==> config.mk <==
export PLATFORM = asap7
export DESIGN_NAME = dmem_ctrl
export DESIGN_NICKNAME = d
export VERILOG_FILES = /design/src/rtl/dmem_pkg.sv /design/src/rtl/dmem_ctrl_arbiter.sv /design/src/rtl/dmem_ctrl.sv
export SDC_FILE = /design/constraint.sdc
export NUM_CORES = 1
export LEC_CHECK = 0
export CORE_UTILIZATION = 60
export CORNER = WC
export DETAILED_ROUTE_END_ITERATION = 8
export DONT_BUFFER_PORTS = 1
export PLACE_DENSITY_LB_ADDON = 0.15
export SETUP_SLACK_MARGIN = 50.0
export SYNTH_ARGS = -nofsm -noshare
export SYNTH_HDL_FRONTEND = slang
export SYNTH_HIERARCHICAL = 1
export SYNTH_MINIMUM_KEEP_SIZE = 0
export SYNTH_SLANG_ARGS = --single-unit
==> constraint.sdc <==
# times in ps, capacitances in fF
create_clock -name clk -period 986 [get_ports clk]
set_clock_uncertainty 20 [all_clocks]
set_input_delay 49.3 -clock clk [delete_from_list [all_inputs] [get_ports clk]]
set_output_delay 49.3 -clock clk [all_outputs]
set_load 5 [all_outputs]
==> src/rtl/dmem_pkg.sv <==
// Shared definitions for the data memory controller.
//   - size encodings (funct3 style) for load/store requests
//   - FSM state encoding for the controller sequencer
//   - default memory size in bytes
//   - helpers for request legality and load-result extension
package dmem_pkg;

    localparam int MEM_BYTES_DEFAULT = 16384;

    localparam logic [2:0] SZ_B  = 3'b000;
    localparam logic [2:0] SZ_H  = 3'b001;
    localparam logic [2:0] SZ_W  = 3'b010;
    localparam logic [2:0] SZ_BU = 3'b100;
    localparam logic [2:0] SZ_HU = 3'b101;

    typedef enum logic [1:0] {
        IDLE,
        RD,
        WR,
        RESP
    } state_t;

    // Stores only accept signed-style sizes; loads also accept the unsigned forms.
    function automatic logic size_ok(input logic write, input logic [2:0] size);
        logic ok;
        case (size)
            SZ_B, SZ_H, SZ_W: ok = 1'b1;
            SZ_BU, SZ_HU:     ok = !write;
            default:          ok = 1'b0;
        endcase
        return ok;
    endfunction

    function automatic logic [31:0] load_extend(input logic [31:0] word, input logic [2:0] size);
        logic [31:0] res;
        case (size)
            SZ_B:    res = {{24{word[7]}}, word[7:0]};
            SZ_H:    res = {{16{word[15]}}, word[15:0]};
            SZ_BU:   res = {24'd0, word[7:0]};
            SZ_HU:   res = {16'd0, word[15:0]};
            default: res = word;
        endcase
        return res;
    endfunction

endpackage

==> src/rtl/dmem_ctrl_arbiter.sv <==
// Two-requester arbiter for the data memory controller (module dmem_rr_arbiter).
// Ports:
//   clk, rst_n, accept  - only present with DMEM_CTRL_RR_EN (pointer update)
//   req[1:0]            - request lines, bit n = port n
//   grant[1:0]          - one-hot grant (zero when nothing requested)
// Configuration macro DMEM_CTRL_RR_EN:
//   defined   - round-robin; pointer holds last granted port, reset to port 1
//   undefined - fixed priority, port 0 always wins, no state
module dmem_rr_arbiter (
`ifdef DMEM_CTRL_RR_EN
    input  logic       clk,
    input  logic       rst_n,
    input  logic       accept,
`endif
    input  logic [1:0] req,
    output logic [1:0] grant
);

`ifdef DMEM_CTRL_RR_EN
    logic last_port;

    // Pointer resets to port 1 so that port 0 wins the very first tie.
    always_ff @(posedge clk or negedge rst_n) begin
        if (!rst_n) begin
            last_port <= 1'b1;
        end else if (accept) begin
            last_port <= grant[1];
        end
    end

    // On a tie the port that was not granted last time wins.
    always_comb begin
        grant = req;
        if (req == 2'b11) begin
            grant = last_port ? 2'b01 : 2'b10;
        end
    end
`else
    assign grant = {req[1] & ~req[0], req[0]};
`endif

endmodule

==> src/rtl/dmem_ctrl.sv <==
// Data memory sequencing controller and two-port arbiter.
// Accepts load/store requests from port 0 (core LSU) and port 1 (debug/DMA),
// issues word-wide memory accesses, turns sub-word stores into
// read-modify-write, size-extends load data, and flags illegal requests.
// Ports:
//   clk, rst_n                        - clock, async active-low reset
//   pN_valid/ready/addr/wdata/write/size - request handshake and fields
//   pN_rvalid                         - one-cycle completion pulse per port
//   rdata, rerr                       - shared completion data / error flag
//   mem_addr, mem_wdata, mem_write    - memory command (decoded from state)
//   mem_rdata                         - registered memory read data
// Configuration macro DMEM_CTRL_RR_EN selects round-robin arbitration
// (default build: fixed priority to port 0).
module dmem_ctrl
    import dmem_pkg::*;
#(
    parameter int MEM_BYTES = MEM_BYTES_DEFAULT
) (
    input  logic        clk,
    input  logic        rst_n,
    input  logic        p0_valid,
    output logic        p0_ready,
    input  logic [31:0] p0_addr,
    input  logic [31:0] p0_wdata,
    input  logic        p0_write,
    input  logic [2:0]  p0_size,
    output logic        p0_rvalid,
    input  logic        p1_valid,
    output logic        p1_ready,
    input  logic [31:0] p1_addr,
    input  logic [31:0] p1_wdata,
    input  logic        p1_write,
    input  logic [2:0]  p1_size,
    output logic        p1_rvalid,
    output logic [31:0] rdata,
    output logic        rerr,
    output logic [31:0] mem_addr,
    output logic [31:0] mem_wdata,
    output logic        mem_write,
    input  logic [31:0] mem_rdata
);

    localparam logic [32:0] ADDR_LIMIT = 33'(MEM_BYTES);

    state_t      state_q, state_d;
    logic [1:0]  grant;
    logic        take;
    logic [31:0] sel_addr, sel_wdata;
    logic        sel_write;
    logic [2:0]  sel_size;
    logic        sel_err;
    logic [31:0] addr_q, wdata_q;
    logic        write_q, err_q, port_q;
    logic [2:0]  size_q;

    dmem_rr_arbiter u_arb (
`ifdef DMEM_CTRL_RR_EN
        .clk    (clk),
        .rst_n  (rst_n),
        .accept (take),
`endif
        .req    ({p1_valid, p0_valid}),
        .grant  (grant)
    );

    assign take      = (state_q == IDLE) && (grant != 2'b00);
    assign sel_addr  = grant[1] ? p1_addr  : p0_addr;
    assign sel_wdata = grant[1] ? p1_wdata : p0_wdata;
    assign sel_write = grant[1] ? p1_write : p0_write;
    assign sel_size  = grant[1] ? p1_size  : p0_size;

    // Range check in 33 bits so addresses near 2^32 cannot wrap into range.
    assign sel_err = !size_ok(sel_write, sel_size) ||
                     (({1'b0, sel_addr} + 33'd4) > ADDR_LIMIT);

    // State register plus the request fields captured on the accept edge.
    always_ff @(posedge clk or negedge rst_n) begin
        if (!rst_n) begin
            state_q <= IDLE;
            addr_q  <= '0;
            wdata_q <= '0;
            write_q <= 1'b0;
            size_q  <= '0;
            err_q   <= 1'b0;
            port_q  <= 1'b0;
        end else begin
            state_q <= state_d;
            if (take) begin
                addr_q  <= sel_addr;
                wdata_q <= sel_wdata;
                write_q <= sel_write;
                size_q  <= sel_size;
                err_q   <= sel_err;
                port_q  <= grant[1];
            end
        end
    end

    // All outputs are decoded from state so reset clears them at once.
    // Sub-word stores read in RD; mem_rdata then holds the old word during WR.
    always_comb begin
        state_d   = state_q;
        p0_ready  = 1'b0;
        p1_ready  = 1'b0;
        p0_rvalid = 1'b0;
        p1_rvalid = 1'b0;
        rdata     = '0;
        rerr      = 1'b0;
        mem_addr  = '0;
        mem_wdata = '0;
        mem_write = 1'b0;
        case (state_q)
            IDLE: begin
                p0_ready = grant[0];
                p1_ready = grant[1];
                if (take) begin
                    if (sel_err) begin
                        state_d = RESP;
                    end else if (sel_write && (sel_size == SZ_W)) begin
                        state_d = WR;
                    end else begin
                        state_d = RD;
                    end
                end
            end
            RD: begin
                mem_addr = addr_q;
                state_d  = write_q ? WR : RESP;
            end
            WR: begin
                mem_addr  = addr_q;
                mem_write = 1'b1;
                case (size_q)
                    SZ_B:    mem_wdata = {mem_rdata[31:8], wdata_q[7:0]};
                    SZ_H:    mem_wdata = {mem_rdata[31:16], wdata_q[15:0]};
                    default: mem_wdata = wdata_q;
                endcase
                state_d = RESP;
            end
            RESP: begin
                p0_rvalid = !port_q;
                p1_rvalid = port_q;
                rerr      = err_q;
                if (!write_q && !err_q) begin
                    rdata = load_extend(mem_rdata, size_q);
                end
                state_d = IDLE;
            end
            default: state_d = IDLE;
        endcase
    end

endmodule

Word level (Yosys, flattened, before mapping)

Index checks and enable logic that the tools add are counted.
W data, S select, Z words.

Equal/unequal tests: 11
Div/mod/pow operators: 0
Bitwise gates (word level): 2
$add $sub $neg: 1
Reductions and logical operators: 16
Shift operators: 0
Muxes and demuxes: 22
Order comparisons: 1
Multipliers: 0

Operators by type and width:

| operator                | count |
|---|---|
| $mux W32                | 6 |
| $pmux W32 S4            | 1 |
| $pmux W32 S2            | 1 |
| $add A32 B3 Y33 const B | 1 |
| $gt A33 B15 Y1 const B  | 1 |
| $eq A3 B3 Y1 const B    | 4 |
| $mux W1                 | 8 |
| $pmux W2 S4             | 1 |
| $eq A3 B1 Y1 const B    | 2 |
| $logic_not A3 Y1        | 2 |
| $mux W2                 | 3 |
| $logic_not A1 Y1        | 5 |
| $eq A2 B2 Y1 const B    | 2 |
| $reduce_or A2 Y1        | 2 |
| $eq A3 B2 Y1 const B    | 1 |
| $logic_and A1 B1 Y1     | 3 |
| $mux W3                 | 1 |
| $reduce_or A3 Y1        | 1 |
| $eq A2 B1 Y1 const B    | 1 |
| $logic_not A2 Y1        | 1 |
| $ne A2 B2 Y1 const B    | 1 |
| $pmux W1 S2             | 1 |
| $reduce_bool A2 Y1      | 1 |
| $and A1 B1 Y1           | 1 |
| other kinds (2)         | 2 |

Output and inout bits: 102
RAM bits: 0
Register bits after elaboration: 72
Word-level logic and storage cells: 60
Memories: 0
Bits in read-only memories: 0
Latch bits: 0

Depth between registers and ports, before layout

Gate-level depths: netlist of run 1.

Word-level depth: 11
Depth in mapped cells: 15
Depth with buffers taken out: 11

Hierarchy

Netlist of run 1, hierarchy kept.

By module, submodules not included:

| module          | instances | cells each | area an instance (µm²) | sequential area each (µm²) |
|---|---|---|---|---|
| dmem_ctrl       | 1         | 699        | 84.447                 | 27.294 |
| dmem_rr_arbiter | 1         | 3          | 0.277                  | 0.000 |

Least setup slack after synthesis of run 1

OpenSTA, ideal clock, no wires.

Path type: input-to-reg
Start point: in p0_valid
End point: reg state_q[1]
Setup time: 10.6 ps
Arrival time: 598.4 ps
Path buffers: 3
Data required time: 955.4 ps
Setup slack: 357.0 ps
Stages: 14
Cells stage by stage: INVx2 AND2x4 BUFx6f INVx5 BUFx12f AO32x1 AND5x1 AND2x2 AND3x1 XOR2x2 OR5x1 OR4x1 OA211x2 BUFx6f

Longest elaborated chain between the ends: 11

Ends and longest elaborated chain:

| item                                                    | RTL line                | source |
|---|---|---|
| from (decl)                                             | dmem_ctrl.sv:21         | `input logic p0_valid,` |
| $not A1 Y1 (*)                                          | dmem_ctrl_arbiter.sv:39 | `assign grant = {req[1] & ~req[0], req[0]};` |
| $and A1 B1 Y1 (*)                                       | dmem_ctrl_arbiter.sv:39 |  |
| net grant[1]                                            | dmem_ctrl.sv:46         | `logic [1:0] grant;` |
| branches (longest 9 deep; another with $add A32 B3 Y33) | --                      |  |
| to (signal assigned)                                    | dmem_ctrl.sv:87         | `state_q <= state_d;` |
| to (decl)                                               | dmem_ctrl.sv:45         | `state_t state_q, state_d;` |

Mark *: on every way through the listed nets, which the timed path passes. The select of a mux whose other input is x is not followed.
A chain may end at the register's enable or synchronous reset.

Worst setup path after layout of run 1

Start point: reg state_q[1]
End point: out mem_wdata[24]

Longest elaborated chain between the ends: 2

Ends and longest elaborated chain:

| item         | RTL line         | source |
|---|---|---|
| $eq A2 B2 Y1 | dmem_ctrl.sv:112 | `case (state_q)` |
| $mux W32     | dmem_ctrl.sv:112 |  |
| to (decl)    | dmem_ctrl.sv:38  | `output logic [31:0] mem_wdata,` |

No other way between the ends.

==> results of run 1 <==
kinds of logic (layout without fill, tap and decap cells):
| logic type | after synthesis | in the layout | share of synthesized area (%) |
|---|---|---|---|
| buf+inv | 91 | 153 | 7.83 |
| compound gates | 219 | 219 | 25.1 |
| flops | 72 | 72 | 32.2 |
| xor+xnor | 12 | 12 | 2.27 |
| simple gates | 307 | 307 | 32.5 |
| other cells | 1 | 72 | 0.0516 |
worst register-to-register path, stage delays in order (launching register included):
cell,delay (ps)
DFFASRHQNx1,132
AND3x1,105
OR2x2,142
BUFx5,117
NOR2x1,46
AO21x1,39
cell type report:
| class | count | share of cell area [%] |
|---|---|---|
| Clock buffer | 15 | 1.91 |
| Tap cell | 86 | 2.63 |
| Inverter | 15 | 0.779 |
| Timing Repair Buffer | 122 | 9.60 |
| Tie cell | 72 | 3.30 |
| Multi-Input combinational cell | 538 | 53.1 |
| Sequential cell | 72 | 28.6 |
| Clock inverter | 1 | 0.0763 |
cell usage in the layout (no fill, tap or decap), drive strengths merged, types with 9 or more instances in the layout:
| cell type | Yosys | routed |
|---|---|---|
| OA21 | 31 | 31 |
| TIEHI | 1 | 72 |
| AO21 | 142 | 142 |
| AND3 | 15 | 15 |
| NAND2 | 59 | 59 |
| INV | 15 | 16 |
| OA211 | 25 | 25 |
| BUF | 76 | 137 |
| AND2 | 115 | 115 |
| DFFASRHQN | 72 | 72 |
| AND4 | 9 | 9 |
| NOR2 | 88 | 88 |
through the flow:
stage          std cells  cell area (um^2)
2_1_floorplan        773              87.8
3_3_place_gp         790              85.0
3_5_place_dp         790              85.0
4_1_cts              919              95.4
5_1_grt              921              95.5
6_report             921              95.5
worst max path at each step:
| stage | cells past startpoint | slack, ps | endpoint | from |
|---|---|---|---|---|
| floorplan | 14 | 357 | state_q[1] | p0_valid |
| detailed placement | 11 | 269 | state_q[1] | p0_valid |
| finish | 4 | 289 | mem_wdata[24] | state_q[1] |
| CTS | 4 | 286 | mem_wdata[26] | state_q[1] |
| global placement | 11 | 286 | state_q[1] | p0_valid |
| global route | 4 | 257 | mem_wdata[26] | state_q[1] |
sequential cells by signal, summed over array words and instances, names as in the netlist:
name	cells
addr_q	32
err_q	1
port_q	1
size_q	3
state_q	2
wdata_q	32
write_q	1
layer usage:
metal	up-vias	routed length (um)	global-route usage (%)
M7	-	0	0
M6	0	0	0
M5	0	149	5.61
M4	147	284	5.17
M3	621	940	24.5
M2	3543	645	25.0
M1	2539	-	-
report_power, final:
part	internal [mW]	total, mW	switching, mW
Combinational	0.102	0.275	0.172
Clock	0.0266	0.0491	0.0225
Sequential	0.116	0.147	0.0301
Total	0.245	0.470	0.225
==> results.md, run 1 <==
* Antenna Nets Post-Route at 0
* Nets at ~1,000
* Layout fillers at approximately 770
* DR WL/cell at 2.19 um
* Setup ws final at 289 ps
* Seq cells post-synth at 72
* Vias in the first global route at approximately 6,300
* Rel. slew slack at about 14%
* CTS Hold Bufs at approximately 110
* Count of cell types in the netlist at 36
* P&R area growth vs syn at 12.7%
* Hold_sp: p0_valid
* DR pass1 iterations at 4
* Clock Tree Buf Depth at 2
* List of most frequent post-synthesis cells: AO21x1, AND2x2, NOR2x1
* Final hold slack at between 3 and 4 ps
* Total power at 0.470 mW
* Synth top area cells: DFFASRHQNx1, AO21x1, AND2x2
* Fin Setup TNS at 0 ps
* Largest net degree at the start of global routing at 73
* Final Util at 69.6%
* Syn. warnings at 33
* CP Data Arrival Time at between 600 and 700 ps
* Worst slew pin tran at approximately 270 ps
* Antenna Cells at 0
* CP Data Required Time at roughly 900 ps
* Clk root buf: BUFx4
* FF-to-FF End: addr_q[7]
* Crit-path leading delay family: buffers and inverters
* RSZ-0062 raised after global routing: no
* Via density at roughly 7.4
* Kind of critical path: flop to output port
* Ys async rst share at 100%
* Final Hold Viols at 0
* Worst Setup End Kind: output port
* RR Startpoint: state_q[0]
* Num CTS Buffers at 9
* Worst setup SP type: flop
* Avg Inst Size Synth at roughly 0.12 um^2
* Max VDD drop at roughly 1.9 mV
* Hold Crit Depth at 2
* Hpwl dp at around 1500 um
* Gpl congestion at about 0.59
* GRT Util Overall at about an eighth
* Cells after synthesis at around 700
* Setup WS pre-CTS at ~270 ps
* Share of layout cells above drive strength 1 at around 40%
* CTS tree: built
* Outcome: finished clean
* Pwr per Cell Area at around 5000 mW/mm^2
* Crit-path max FO at 25
* Max Clk Rate at ~1400 MHz
* Total I/O pin count at 274
* Min cycle time layout at between 600 and 700 ps
* Leak pwr at ~1000 nW
* Post-CTS setup repair buffer count at 0
* Final worst-path cycle share at between 70% and 80%
* CP Cell Sequence: INVx1 -> NAND2x1 -> INVx1 -> OA211x2
* R2R cell count at 5
* Reg clk slew, reported paths at ~31 ps
* Critical path's largest stage delay at about 150 ps
* Max-slew violation count at 0
* Post-synthesis sequential area ratio at between 30 and 40%
* DIE HEIGHT at approximately 14 um
* Die ar. at between 150 and 200 um^2
* Vias after detailed routing at between 6,000 and 7,000
* H-tree depth at 3
* Clk sinks at between 70 and 80
* Clock Latency Late Sink at between 80 and 90 ps
* Most used standard cell by instance count after synthesis: AO21x1
* # rows at 43
* # port buffers at 0
* Initial drt markers at roughly 220
* Initial core utilization at 61.7%
* Largest area contributor in the netlist: DFFASRHQNx1
* Register Area at between 20 and 30 um^2
* Ys flop type: DFFASRHQNx1
* Die Span X at ~14 um
* Worst path slowest cell: INVx1
* CORE AREA at between 100 and 150 um^2
* DR DRC count at 0
* Total gr overflow at 0
* Most frequent CP cell: INVx1
* Post-Syn Area at around 85 um^2
* Tightest Hold Check Type: primary input to flop
* R2R Setup Slk at roughly 380 ps
* Top-area cell type share of the netlist area at between 30% and 40%
* Multi-input gate area at about 51 um^2
* Detailed Route WL at slightly above 2000 um
* WHS Endpoint: state_q[1]
* Max Cap Violations at 0
* Buf+Inv Stages, Crit Path at 2
* First-pass GRT wire length at between 3000 and 4000 um
* Final setup fails at 0
No activity file was read; power rests on OpenSTA's default activity.
==> inputs of run 2 (changes only) <==
--- a/config.mk
+++ b/config.mk
@@ -5,7 +5,7 @@
 export SDC_FILE = /design/constraint.sdc
 export NUM_CORES = 1
 export LEC_CHECK = 0
-export CORE_UTILIZATION = 60
+export CORE_UTILIZATION = 58
 export CORNER = WC
 export DETAILED_ROUTE_END_ITERATION = 8
 export DONT_BUFFER_PORTS = 1
==> constraint.sdc (replaced) <==
# times in ps, capacitances in fF
create_clock -name clk -period 630 [get_ports clk]
set_clock_uncertainty 20 [all_clocks]
set_input_delay 31.5 -clock clk [delete_from_list [all_inputs] [get_ports clk]]
set_output_delay 31.5 -clock clk [all_outputs]
set_load 5 [all_outputs]
==> results.md, run 2 (synthesis results as in run 1) <==
* Worst Setup End Kind: output port
* Via density at ~7.1
* Final instance area at roughly 100 um^2
* Layout fillers at 765
* Max-slew violation count at 0
* Clk root buf: BUFx4
* DR pass1 iterations at 4
* Hpwl dp at around 1500 um
* Leak pwr at 1090 nW
* Detailed Route WL at just over 2000 um
* Biggest regs: addr_q (32), wdata_q (32), size_q (3)
* Setup WS pre-CTS at 16.1 ps
* CP Data Required Time at 579 ps
* RR Startpoint: state_q[0]
* H-tree depth at 3
* Critical path's largest stage delay at roughly 140 ps
* Final Hold Viols at 0
* Gpl congestion at between 0.5 and 0.6
* CORE AREA at between 100 and 150 um^2
* Net Sw Frac at a little under half
* # rows at 44
* Sw Pwr at ~0.37 mW
* Worst path slowest cell: DFFASRHQNx1
* Nets at approximately 1,100
* Comb pwr share at about 61%
* M2 GRT Util at approximately a quarter
* Clock power share at 9.4%
* Clock Latency Late Sink at around 90 ps
* Reg clk slew, reported paths at around 36 ps
* Setup ws final at around 65 ps
* Tightest Hold Check Type: primary input to asynchronous set/reset pin
* # port buffers at 0
* Antenna Nets Post-Route at 0
* Vias after detailed routing at slightly above 7,000
* Total I/O pin count at about 270
* GR Util M3 at between 20% and 30%
* Final hold slack at roughly 4.4 ps
* Outcome: finished clean
* Cell Area, Placed at about 86 um^2
* Max VDD drop at roughly 2.5 mV
* Busiest layer in global routing: M3
* Reg power frac at 29.8%
* CTS tree: built
* Buf+Inv Stages, Crit Path at 1
* Commonest non-fill, non-tap cell in the layout: BUFx2
* Total gr overflow at 0
* Vias in the first global route at between 6,000 and 7,000
* Share of layout cells above drive strength 1 at 45.7%
* CP Cell Sequence: XNOR2x2 -> BUFx4 -> NOR2x1
* First-pass GRT wire length at approximately 3200 um
* Worst setup SP type: flop
* Num CTS Buffers at 9
* Crit-path max FO at 19
* Final worst-path cycle share at 89.7%
* Pwr per Cell Area at ~7600 mW/mm^2
* Initial drt markers at approximately 180
* Largest net degree at the start of global routing at 73
* DIE HEIGHT at about 14 um
* Fin Setup TNS at 0 ps
* P&R area growth vs syn at 19.5%
* RSZ-0062 raised after global routing: no
* Crit-path leading delay family: flip-flops
* Post-CTS setup repair buffer count at 0
* Max Cap Violations at 0
* Power Internal at 0.407 mW
* Clk sinks at 72
* Max Clk Rate at roughly 1800 MHz
* Total power at 0.773 mW
* Most frequent cells in the layout: BUFx2, AO21x1, AND2x2
* Initial core utilization at between 50% and 60%
* GRT Util Overall at 12.2%
* Rel. slew slack at between 30 and 40%
* Grt M4 use at 5.69%
* DR WL/cell at 2.04 um
* Start point of the critical path: state_q[0]
* Kind of critical path: flop to output port
* Die Span X at 14.1 um
* DR DRC count at 0
* Clock Tree Buf Depth at 2
* Min cycle time layout at around 560 ps
* Die ar. at 198 um^2
* Antenna Cells at 0
* Final setup fails at 0
* Worst slew pin tran at 200 ps
* CP Data Arrival Time at ~500 ps
## run 2: cell types whose count changed in the layout (fill, tap and decap cells not counted), sizes merged
cell  delta
INV      +3
BUF     +71
## run 2: path summary, 6_finish.rpt
check / cells after the start / endpoint / slack (ps)
max: 3 / mem_addr[10] / 65
min: 4 / addr_q[26] / 4
max reg2reg: 5 / addr_q[12] / 107
min reg2reg: 1 / port_q / 71
max in group asynchronous: 4 / wdata_q[17] / 521
min in group clk: 4 / wdata_q[21] / 5
## run 2: worst register-to-register path, stage by stage (launching register included)
cell and delay (ps):
DFFASRHQNx1 137, AND3x1 108, NOR2x1 81, BUFx6f 73
NAND2x1 42, OA21x2 35
## run 2: layer usage
metal	share of wire (%)	routed length, um	up-vias
M7	0	0	-
M6	0	0	0
M5	6.6	134	0
M4	15	296	148
M3	48	986	585
M2	30	620	3666
M1	-	-	2687
## run 2: per-stage QoR
step,utilization (%),instances
floorplan,-,773
global placement,60.0,800
detailed placement,60.0,800
CTS,69.8,980
global route,70.8,997
finish,70.8,997
## run 2: power by group through the flow
stage / Clock (mW) / Sequential (mW) / Combinational, mW
global route: 0.0766 / 0.234 / 0.489
detailed placement: 0 / 0.232 / 0.417
global placement: 0 / 0.232 / 0.414
CTS: 0.0727 / 0.231 / 0.466
floorplan: 0 / 0.225 / 0.414
finish: 0.0724 / 0.231 / 0.470
## run 2: layout make-up
| class | instances | area [um^2] | area share, % |
|---|---|---|---|
| tie cells | 72 | 3.15 | 3.11 |
| flip-flops and latches | 72 | 27.3 | 27.0 |
| repair buffers | 196 | 14.8 | 14.6 |
| inverters | 15 | 0.758 | 0.749 |
| well taps | 88 | 2.57 | 2.53 |
| clock inverters | 4 | 0.321 | 0.317 |
| clock buffers | 12 | 1.44 | 1.43 |
| multi-input cells | 538 | 50.9 | 50.3 |
## run 2: repair_timing
item / 4_1_cts / 5_1_grt
cloned: 0 / 0
pin swaps: 0 / 0
endpoints found under the hold margin: 143 / 14
hold buffers: 164 / 17
endpoints found under the setup margin: 5 / 49
